### src/rtl/reg_sel_decoder.sv
// Registered one-hot register-select decoder with valid/ready requests and a
// sweep mode that walks every select line once, one per cycle.
module reg_sel_decoder #(
    parameter int ADDR_W = 2
) (
    input  logic              clk,
    input  logic              rst_n,
    input  logic              req_valid,
    input  logic [ADDR_W-1:0] req_addr,
    output logic              req_ready,
    input  logic              clr_start,
    output logic              busy,
    output logic [(1<<ADDR_W)-1:0] reg_no,
    output logic              reg_no_valid
);

    localparam int NREG  = 1 << ADDR_W;
    localparam int CNT_W = ADDR_W + 1;

    typedef enum logic {
        IDLE  = 1'b0,
        SWEEP = 1'b1
    } state_t;

    state_t            state_q, state_d;
    logic [CNT_W-1:0]  cnt_q, cnt_d;
    logic [NREG-1:0]   reg_no_d;
    logic              reg_no_valid_d;

    // NOTE: every output of this block gets a default before the case so no
    // path through it leaves a variable unassigned, which would infer a latch.
    always_comb begin
        state_d        = state_q;
        cnt_d          = cnt_q;
        reg_no_d       = '0;
        reg_no_valid_d = 1'b0;
        unique case (state_q)
            IDLE: begin
                if (clr_start) begin
                    state_d        = SWEEP;
                    reg_no_d       = NREG'(1);
                    reg_no_valid_d = 1'b1;
                    cnt_d          = CNT_W'(1);
                end else if (req_valid) begin
                    reg_no_d       = NREG'(1) << req_addr;
                    reg_no_valid_d = 1'b1;
                end
            end
            SWEEP: begin
                // cnt reaches NREG only after the last index has been issued
                if (cnt_q < CNT_W'(NREG)) begin
                    reg_no_d       = NREG'(1) << cnt_q[ADDR_W-1:0];
                    reg_no_valid_d = 1'b1;
                    cnt_d          = cnt_q + CNT_W'(1);
                end else begin
                    state_d = IDLE;
                    cnt_d   = '0;
                end
            end
            default: state_d = IDLE;
        endcase
    end

    // NOTE: state registers use non-blocking assignments so every flop samples
    // the pre-edge values, independent of statement order.
    always_ff @(posedge clk or negedge rst_n) begin
        if (!rst_n) begin
            state_q      <= IDLE;
            cnt_q        <= '0;
            reg_no       <= '0;
            reg_no_valid <= 1'b0;
        end else begin
            state_q      <= state_d;
            cnt_q        <= cnt_d;
            reg_no       <= reg_no_d;
            reg_no_valid <= reg_no_valid_d;
        end
    end

    assign busy      = (state_q == SWEEP);
    assign req_ready = !busy && !clr_start;

endmodule

### config.mk
export PLATFORM = asap7
export DESIGN_NAME = reg_sel_decoder
export DESIGN_NICKNAME = d
export VERILOG_FILES = /design/src/rtl/reg_sel_decoder.sv
export SDC_FILE = /design/constraint.sdc
export NUM_CORES = 1
export LEC_CHECK = 0
export BUFFER_PORTS_ARGS = -buffer_cell BUFx2_ASAP7_75t_R
export CAP_MARGIN = 20
export CORE_AREA = 0.8 0.8 4.9 5.1
export CORNER = TC
export DETAILED_ROUTE_END_ITERATION = 16
export DIE_AREA = 0 0 5.7 5.9
export HOLD_SLACK_MARGIN = 8.0
export PLACE_DENSITY = 0.7
export SKIP_LAST_GASP = 1
export SYNTH_ARGS = -nofsm -noshare
export SYNTH_HDL_FRONTEND = slang
export SYNTH_SLANG_ARGS = --single-unit
### constraint.sdc
# times in ps, capacitances in fF
create_clock -name clk -period 172 [get_ports clk]
set_clock_uncertainty 5 [all_clocks]
set_input_delay 34.4 -clock clk [delete_from_list [all_inputs] [get_ports clk]]
set_output_delay 34.4 -clock clk [all_outputs]
set_load 5 [all_outputs]
# --- Word level (Yosys, flattened, before mapping) ---
# Cells that the tools add are included.
word_totals:
  regBits: 9
  in_bits: 6
  out_inout_bits: 7
  word_cells: 26
op_classes:
  addsub: 1
  order_cmp: 1
  eq_ne: 1
  shifts: 2
  n_mux: 13
  bitwise_logic: 1
  reduce_logical: 3
op_table:
  columns: ["op", "n"]
  rows:
  - ["2-to-1 mux 4 bit", 3]
  - ["case mux 4 bit (2 select lines)", 1]
  - ["<< shifter 1 x 2 -> 4 bit, first input constant", 2]
  - ["2-to-1 mux 3 bit", 2]
  - ["case mux 3 bit (2 select lines)", 1]
  - ["2-to-1 mux 1 bit", 4]
  - ["case mux 1 bit (2 select lines)", 2]
  - ["adder 3 x 1 -> 3 bit, second input constant", 1]
  - ["less-than comparator 3 bit, second input constant", 1]
  - ["logical NOT 1 bit", 2]
  - ["!= test 2 bit, second input constant", 1]
  - ["logical AND 1 bit", 1]
  - ["NOT 1 bit", 1]

# --- Logic depth before layout (Yosys ltp) ---
# Gate-level depths: netlist of the first run.
logic_depth:
  word_depth: 4
  ltp_mapped: 4
  depth_no_buf: 3

# --- Worst setup path before layout of the first run ---
# No wires, ideal clock.
synth_timing:
  kind: "reg-to-reg"
  start: "register state_q, in the netlist busy"
  end: "register reg_no[1]"
  setup_ps: 19.0
  t_arrival_ps: 150.8
  required_ps: 148.0
  setup_slack_ps: -2.8
  stages_incl_launch_ff: 5
  n_path_buf: 1
  period_less_slack_ps: 174.8
  cell_sequence: "DFFASRHQNx1 -> BUFx6f -> INVx2 -> AND4x1 -> AO21x1"
synth_via:
  elab_chain_cells: 2
synth_lines:
  columns: ["item", "line", "source"]
  rows:
  - ["start: declaration", "25", "state_t state_q, state_d;"]
  - ["start signal: assignment", "73", "state_q <= state_d;"]
  - ["NOT 1 bit", null, null]
  - ["case mux 4 bit (2 select lines) *", "37", "unique case (state_q)"]
  - ["net reg_no_d[1]", "27", "logic [NREG-1:0] reg_no_d;"]
  - ["end signal: assignment", "75", "reg_no <= reg_no_d;"]
  - ["end: declaration", "13", "output logic [(1<<ADDR_W)-1:0] reg_no,"]
# The timed path passes the listed nets; every way through them passes the cells marked *.
# A chain may end at the register's enable or synchronous reset.

# --- Worst setup path in the final report of the first run ---
layout_timing:
  start: "register state_q, in the netlist busy"
  end: "output req_ready"
layout_via:
  elab_chain_cells: 2
layout_lines:
  columns: ["item", "line", "source"]
  rows:
  - ["logical NOT 1 bit", "81", "assign req_ready = !busy && !clr_start;"]
  - ["logical AND 1 bit", "81", null]
  - ["end: declaration", "10", "output logic req_ready,"]
# No other way between the ends.

==> metrics.md, run 1 <==
| Metric | Value |
|---|---|
| Status | `finished, violations left` |
| Failing checks | `setup timing` |
| Wire length per cell | `between 1 and 1.5 um` |
| Maxcap violations | `0` |
| Worst r2r dst | `reg_no[3]` |
| Placement Rows | `15` |
| Initial Utilization | `0.384` |
| Max FO, Critical Path | `3` |
| Lkg Pwr | `around 6.6 nW` |
| Port bufs | `12` |
| First-pass GRT wire length | `190 um` |
| Reg2Reg Depth | `5` |
| Syn. warnings | `1` |
| PwrDens | `approximately 40000 mW/mm2` |
| RSZ-0062 raised after global routing | `yes` |
| Post-synthesis sequential area ratio | `0.542` |
| Final setup margin | `-32.4 ps` |
| Setup TNS | `-139 ps` |
| Final hold slack | `14.7 ps` |
| Tcrit/Tclk final | `1.19` |
| Die Wd | `5.70 um` |
| Vias in the first global route | `slightly below 500` |
| N_diodes | `0` |
| WL final | `between 100 and 150 um` |
| Cell area after synthesis | `6.30 um2` |
| Hold_sp | `req_addr[0]` |
| Post-synthesis register bit count | `9` |
| Skew-Pair Late Insertion Delay | `around 39 ps` |
| Critical Path Source | `busy` |
| Synth Instances | `43` |
| R2r startpoint | `busy` |
| FF-to-FF setup slack | `-23 ps` |
| Via count | `494` |
| Critical Path End Type | `output port` |
| DRC viols | `0` |
| Mapped Avg Cell Area | `between 0.1 and 0.15 um2` |
| Total CTS buffers | `3` |
| Clock buffer depth | `2` |
| Final Max Tran Viols | `0` |
| Worst EP required | `133 ps` |
| DR WL M4 | `10 um` |
| Dpl hpwl | `roughly 84 um` |
| Final hold vios | `0` |
| Clk slew on worst S/H paths | `about 19 ps` |
| Drt via density | `about 4.8` |
| Routability cong. | `a little under 0.5` |
| Ports | `13` |
| Die Area | `33.6 um2` |
| WL M2 | `approximately 38 um` |
| Drt first-iter violations | `0` |
| Clk root buf | `BUFx2` |
| Final setup fails | `7` |
| Routed Antenna Nets | `0` |
| Minimum clock period | `between 200 and 250 ps` |
| Synth unique cells | `17` |
| H-tree levels | `1` |
| Worst min-delay path category | `in2reg` |
| Die height | `5.90 um` |
| CTS tree | `built` |
| Startpoint types | `flop` |
| M3 WL | `~60 um` |
| Core Footprint | `approximately 16 um2` |
| Share of cells above drive strength 1 | `0.452` |
| Slew margin rel. | `0.811` |
| Hold EP | `reg_no[3]` |
| Grt total ovfl | `0` |
| Slew @ Worst Pin | `60.5 ps` |
| Fmax | `4.89 GHz` |
| Clock sinks | `9` |
| Crit path DAT | `165 ps` |
| Overall routing resource usage | `0.0462` |
| WS Path Type | `reg2out` |
| Pin count of the biggest net entering global routing | `10` |
| Area Overhead vs Synth | `49.8%` |
| Worst IR Drop VDD | `~7.2 mV` |
| 1st-pass router iterations | `1` |
| Hold depth | `2` |
| Fin nets | `80` |
==> worst max path at each step <==
stage | to | cells past startpoint
2_1_floorplan | reg_no[1] | 4
3_3_place_gp | reg_no[3] | 3
3_5_place_dp | reg_no[3] | 3
4_1_cts | req_ready | 3
5_1_grt | req_ready | 3
6_report | req_ready | 3
==> final cells by class <==
cell class,count,area [um2]
Tie cell,9,0.394
Tap cell,30,0.875
Sequential cell,9,3.41
Timing Repair Buffer,19,1.74
Clock buffer,4,0.292
Fill cell,95,6.97
Inverter,12,0.569
Multi-Input combinational cell,20,2.16
==> synth_stat cells <==
cell type | count | area share
INVx1 | 11 | 0.076
DFFASRHQNx1 | 9 | 0.54
AO21x1 | 3 | 0.042
AND2x4 | 2 | 0.046
AND3x1 | 2 | 0.028
AND4x1 | 2 | 0.032
AND4x2 | 2 | 0.037
AO21x2 | 2 | 0.032
AO32x1 | 2 | 0.037
AOI21x1 | 1 | 0.019
BUFx6f | 1 | 0.023
INVx2 | 1 | 0.0093
NOR2x1 | 1 | 0.014
OA21x2 | 1 | 0.016
OR3x1 | 1 | 0.014
TIEHIx1 | 1 | 0.0069
XOR2x2 | 1 | 0.025
==> through the flow <==
step / worst slack [ps] / utilization / instances / power (mW) / instance area [um2]
after floorplan: 3.18 / - / 51 / 0.263 / 6.66
after global placement: 2.88 / 0.524 / 95 / 0.305 / 8.59
after detailed placement: 2.23 / 0.524 / 95 / 0.306 / 8.59
after CTS: -31.8 / 0.569 / 102 / 0.370 / 9.33
after global routing: -35.7 / 0.575 / 103 / 0.390 / 9.43
final: -32.4 / 0.575 / 103 / 0.376 / 9.43
==> metal layers <==
metal / up-vias / track usage / part of all wire
M6: 0 / 0 / 0
M2: 268 / 0.0751 / 0.33
M4: 9 / 0.0246 / 0.087
M1: 189 / - / -
M7: - / 0 / 0
M3: 28 / 0.0976 / 0.52
M5: 0 / 0.0302 / 0.043
==> worst max-delay path, cell delays in order, from the launching register on <==
cell and delay (ps):
DFFASRHQNx1 62, BUFx6f 24, AND2x4 20, BUFx6f 19
==> power by group <==
group          total, mW  switching (mW)  internal [mW]
Sequential         0.122          0.0230         0.0993
Clock             0.0452          0.0217         0.0235
Combinational      0.209          0.0984          0.110
==> cell families after synthesis <==
kind of cell           after synthesis  share of synthesized area
AO/OA/AOI/OAI                        9                      0.146
XOR/XNOR                             1                     0.0255
buffers and inverters               13                      0.109
flip-flops                           9                      0.542
other                                1                    0.00694
AND/OR/NAND/NOR                     10                      0.171
==> registers in the layout, summed over array words and instances, names as in the netlist <==
register	count
reg_no	4
cnt_q	3
busy	1
reg_no_valid	1
==> repair_timing <==
action | 4_1_cts | 5_1_grt
resized for setup | 11 | 1
pin swaps | 0 | 0
setup buffers | 1 | 1
setup endpoints to repair | 8 | 13
hold buffers | 2 | 0
hold endpoints to repair | 9 | 0
==> cell usage in the layout (no fill, tap or decap), drive strengths merged, types with 2 or more instances in the layout <==
cell type / instances
INV: 12
AO21: 5
AO32: 2
BUF: 23
AND4: 4
TIEHI: 9
DFFASRHQN: 9
AND2: 2
AND3: 2
(Power assumes the default switching activity.)
==> run 2, diff against run 1 <==
- BUFFER_PORTS_ARGS: -buffer_cell BUFx2_ASAP7_75t_R -> -buffer_cell BUFx3_ASAP7_75t_R
- CAP_MARGIN: 20 -> not set
==> run 2 against run 1 <==
  * The flow still finishes with violations (setup timing)
  * Sequential power about the same
  * Design area up 2.2%
  * Non-clock buffer count up 1
  * Die area unchanged
  * Maximum frequency up 0.54%
  * Combinational power up 4%
==> metrics.md, run 2 (same netlist as run 1, synthesis figures left out) <==
| Metric | Value |
|---|---|
| Clk root buf | `BUFx2` |
| Hold EP | `reg_no[3]` |
| Maxcap violations | `0 (unchanged)` |
| Fin nets | `81 (+1.3%)` |
| Share of cells above drive strength 1 | `0.446 (-0.00611)` |
| Drt via density | `4.53 (-5.6%)` |
| Pin count of the biggest net entering global routing | `10 (unchanged)` |
| Dpl hpwl | `90.9 um (+7.7%)` |
| WL final | `115 um (unchanged)` |
| M3 WL | `65 um (+8.3%)` |
| Most frequent cells in the layout | `BUFx3, INVx1, DFFASRHQNx1, TIEHIx1, BUFx2` |
| Worst r2r dst | `reg_no[2]` |
| Total CTS buffers | `3 (unchanged)` |
| Top Layer Used | `M5` |
| Port bufs | `12 (unchanged)` |
| FF-to-FF setup slack | `-28 ps (-5 ps)` |
| Lkg Pwr | `6.96 nW (+5.5%)` |
| Slew @ Worst Pin | `57.7 ps (-2.87 ps)` |
| R2r startpoint | `busy` |
| Area Overhead vs Synth | `53.0%` |
| Final setup margin | `-31.3 ps (+1.10 ps)` |
| Reg2Reg Depth | `5 (unchanged)` |
| Final Max Tran Viols | `0 (unchanged)` |
| Die Wd | `5.70 um (unchanged)` |
| Clk slew on worst S/H paths | `17 ps (about the same)` |
| H-tree levels | `1 (unchanged)` |
| Clock buffer depth | `2 (unchanged)` |
| 1st-pass router iterations | `2 (+1)` |
| Final hold slack | `11.7 ps (-3.00 ps)` |
| Commonest non-fill, non-tap cell in the layout | `BUFx3` |
| Worst EP required | `133 ps (about the same)` |
| Grt total ovfl | `0 (unchanged)` |
| Placement Rows | `15 (unchanged)` |
| Hold depth | `2 (unchanged)` |
| Post-Route Utilization | `0.588 (+0.0124)` |
| Crit path DAT | `164 ps (about the same)` |
| Setup TNS | `-142 ps (-2.57 ps)` |
| Routability cong. | `0.462 (-6.3%)` |
| Max FO, Critical Path | `4 (+1)` |
| Fmax | `4.92 GHz (+0.54%)` |
| Status | `finished, violations left` |
| RSZ-0062 raised after global routing | `yes` |
| WS Path Type | `reg2out` |
| Tcrit/Tclk final | `1.18 (-0.00641)` |
| Hold_sp | `req_addr[0]` |
| Final hold vios | `0 (unchanged)` |
| Core Footprint | `16.4 um2 (unchanged)` |
| Failing checks | `setup timing` |
| Largest registers | `reg_no (4), cnt_q (3)` |
| Vias in the first global route | `501 (+3.3%)` |
| Minimum clock period | `203 ps (-1.10 ps)` |
| # fillers | `98 (+3.2%)` |
| Final setup fails | `7 (unchanged)` |
| PwrDens | `39800 mW/mm2 (-0.17%)` |
| # placed instances | `94 (-1.1%)` |
| Worst min-delay path category | `in2reg` |
| Via count | `471 (-4.7%)` |
| Overall routing resource usage | `0.0485 (+0.00235)` |
| Initial Utilization | `0.384 (unchanged)` |
| Die Area | `33.6 um2 (unchanged)` |
| First-pass GRT wire length | `198 um (+4.2%)` |
| Skew-Pair Late Insertion Delay | `38 ps (about the same)` |
| Final instance count without filler cells | `104 (+0.97%)` |
| Wire length per cell | `1.11 um (-0.96%)` |
| DRC viols | `0 (unchanged)` |
| Clock sinks | `9 (unchanged)` |
| Drt first-iter violations | `4 (+4)` |
| Routed Antenna Nets | `0 (unchanged)` |
| WL M2 | `31 um (-18%)` |
| Slew margin rel. | `0.820 (+0.00897)` |
| Ports | `13 (unchanged)` |
| CTS tree | `built` |
| N_diodes | `0 (unchanged)` |
| DR WL M4 | `14 um (+40%)` |
| Startpoint types | `flop` |
| Worst IR Drop VDD | `8.30 mV (+15%)` |
| Max reg flops | `4 (unchanged)` |
| Biggest register | `reg_no` |
| Power, Total | `0.384 mW (+2.0%)` |
| Die height | `5.90 um (unchanged)` |
| Critical Path End Type | `output port` |
-- run 2: changes by cell type in the layout (fill, tap and decap cells not counted), sizes merged --
cell	before	now
BUF	23	24
-- run 2: worst max path at each step --
stage,start,to,cells past startpoint
after floorplan,busy,reg_no[1],4
after global placement,busy,reg_no[2],3
after detailed placement,busy,reg_no[2],3
after CTS,busy,req_ready,3
after global routing,busy,req_ready,3
final,busy,req_ready,3
-- run 2: critical path, cell delays in order (launching register included) --
cell and delay (ps):
DFFASRHQNx1 62, BUFx6f 24, AND2x4 20, BUFx6f 19
-- run 2: through the flow --
stage	cell area, um2	setup slack, ps
6_report	9.64	-31.3
5_1_grt	9.64	-36.0
4_1_cts	9.64	-32.4
3_5_place_dp	8.68	-0.0397
3_3_place_gp	8.68	1.79
2_1_floorplan	6.66	3.18
-- run 2: final cells by class --
class / instances / area [um2] / area share
clock buffer: 4 / 0.292 / 0.0303
inverter: 12 / 0.554 / 0.0575
multi-input combinational: 20 / 2.16 / 0.224
sequential: 9 / 3.41 / 0.354
tap: 30 / 0.875 / 0.0908
tie: 9 / 0.394 / 0.0408
timing repair buffer: 20 / 1.95 / 0.203
-- run 2: layer usage --
| metal | vias up | track usage |
|---|---|---|
| M7 | - | 0 |
| M6 | 0 | 0 |
| M5 | 0 | 0.0250 |
| M4 | 8 | 0.0296 |
| M3 | 30 | 0.115 |
| M2 | 242 | 0.0670 |
| M1 | 191 | - |
-- run 2: what timing repair did --
item | 4_1_cts | 5_1_grt
hold buffers | 2 | 0
pin swaps | 2 | 1
endpoints found under the setup margin | 6 | 14
resized for setup | 5 | 0
cloned | 0 | 0
hold endpoints to repair | 9 | 0
setup buffers | 4 | 0
-- run 2: report_power, final --
part / internal [mW] / switching [mW] / total, mW / leakage, nW
clock network: 0.0235 / 0.0205 / 0.0440 / 0.273
registers: 0.0993 / 0.0223 / 0.122 / 1.52
logic: 0.118 / 0.100 / 0.218 / 5.18
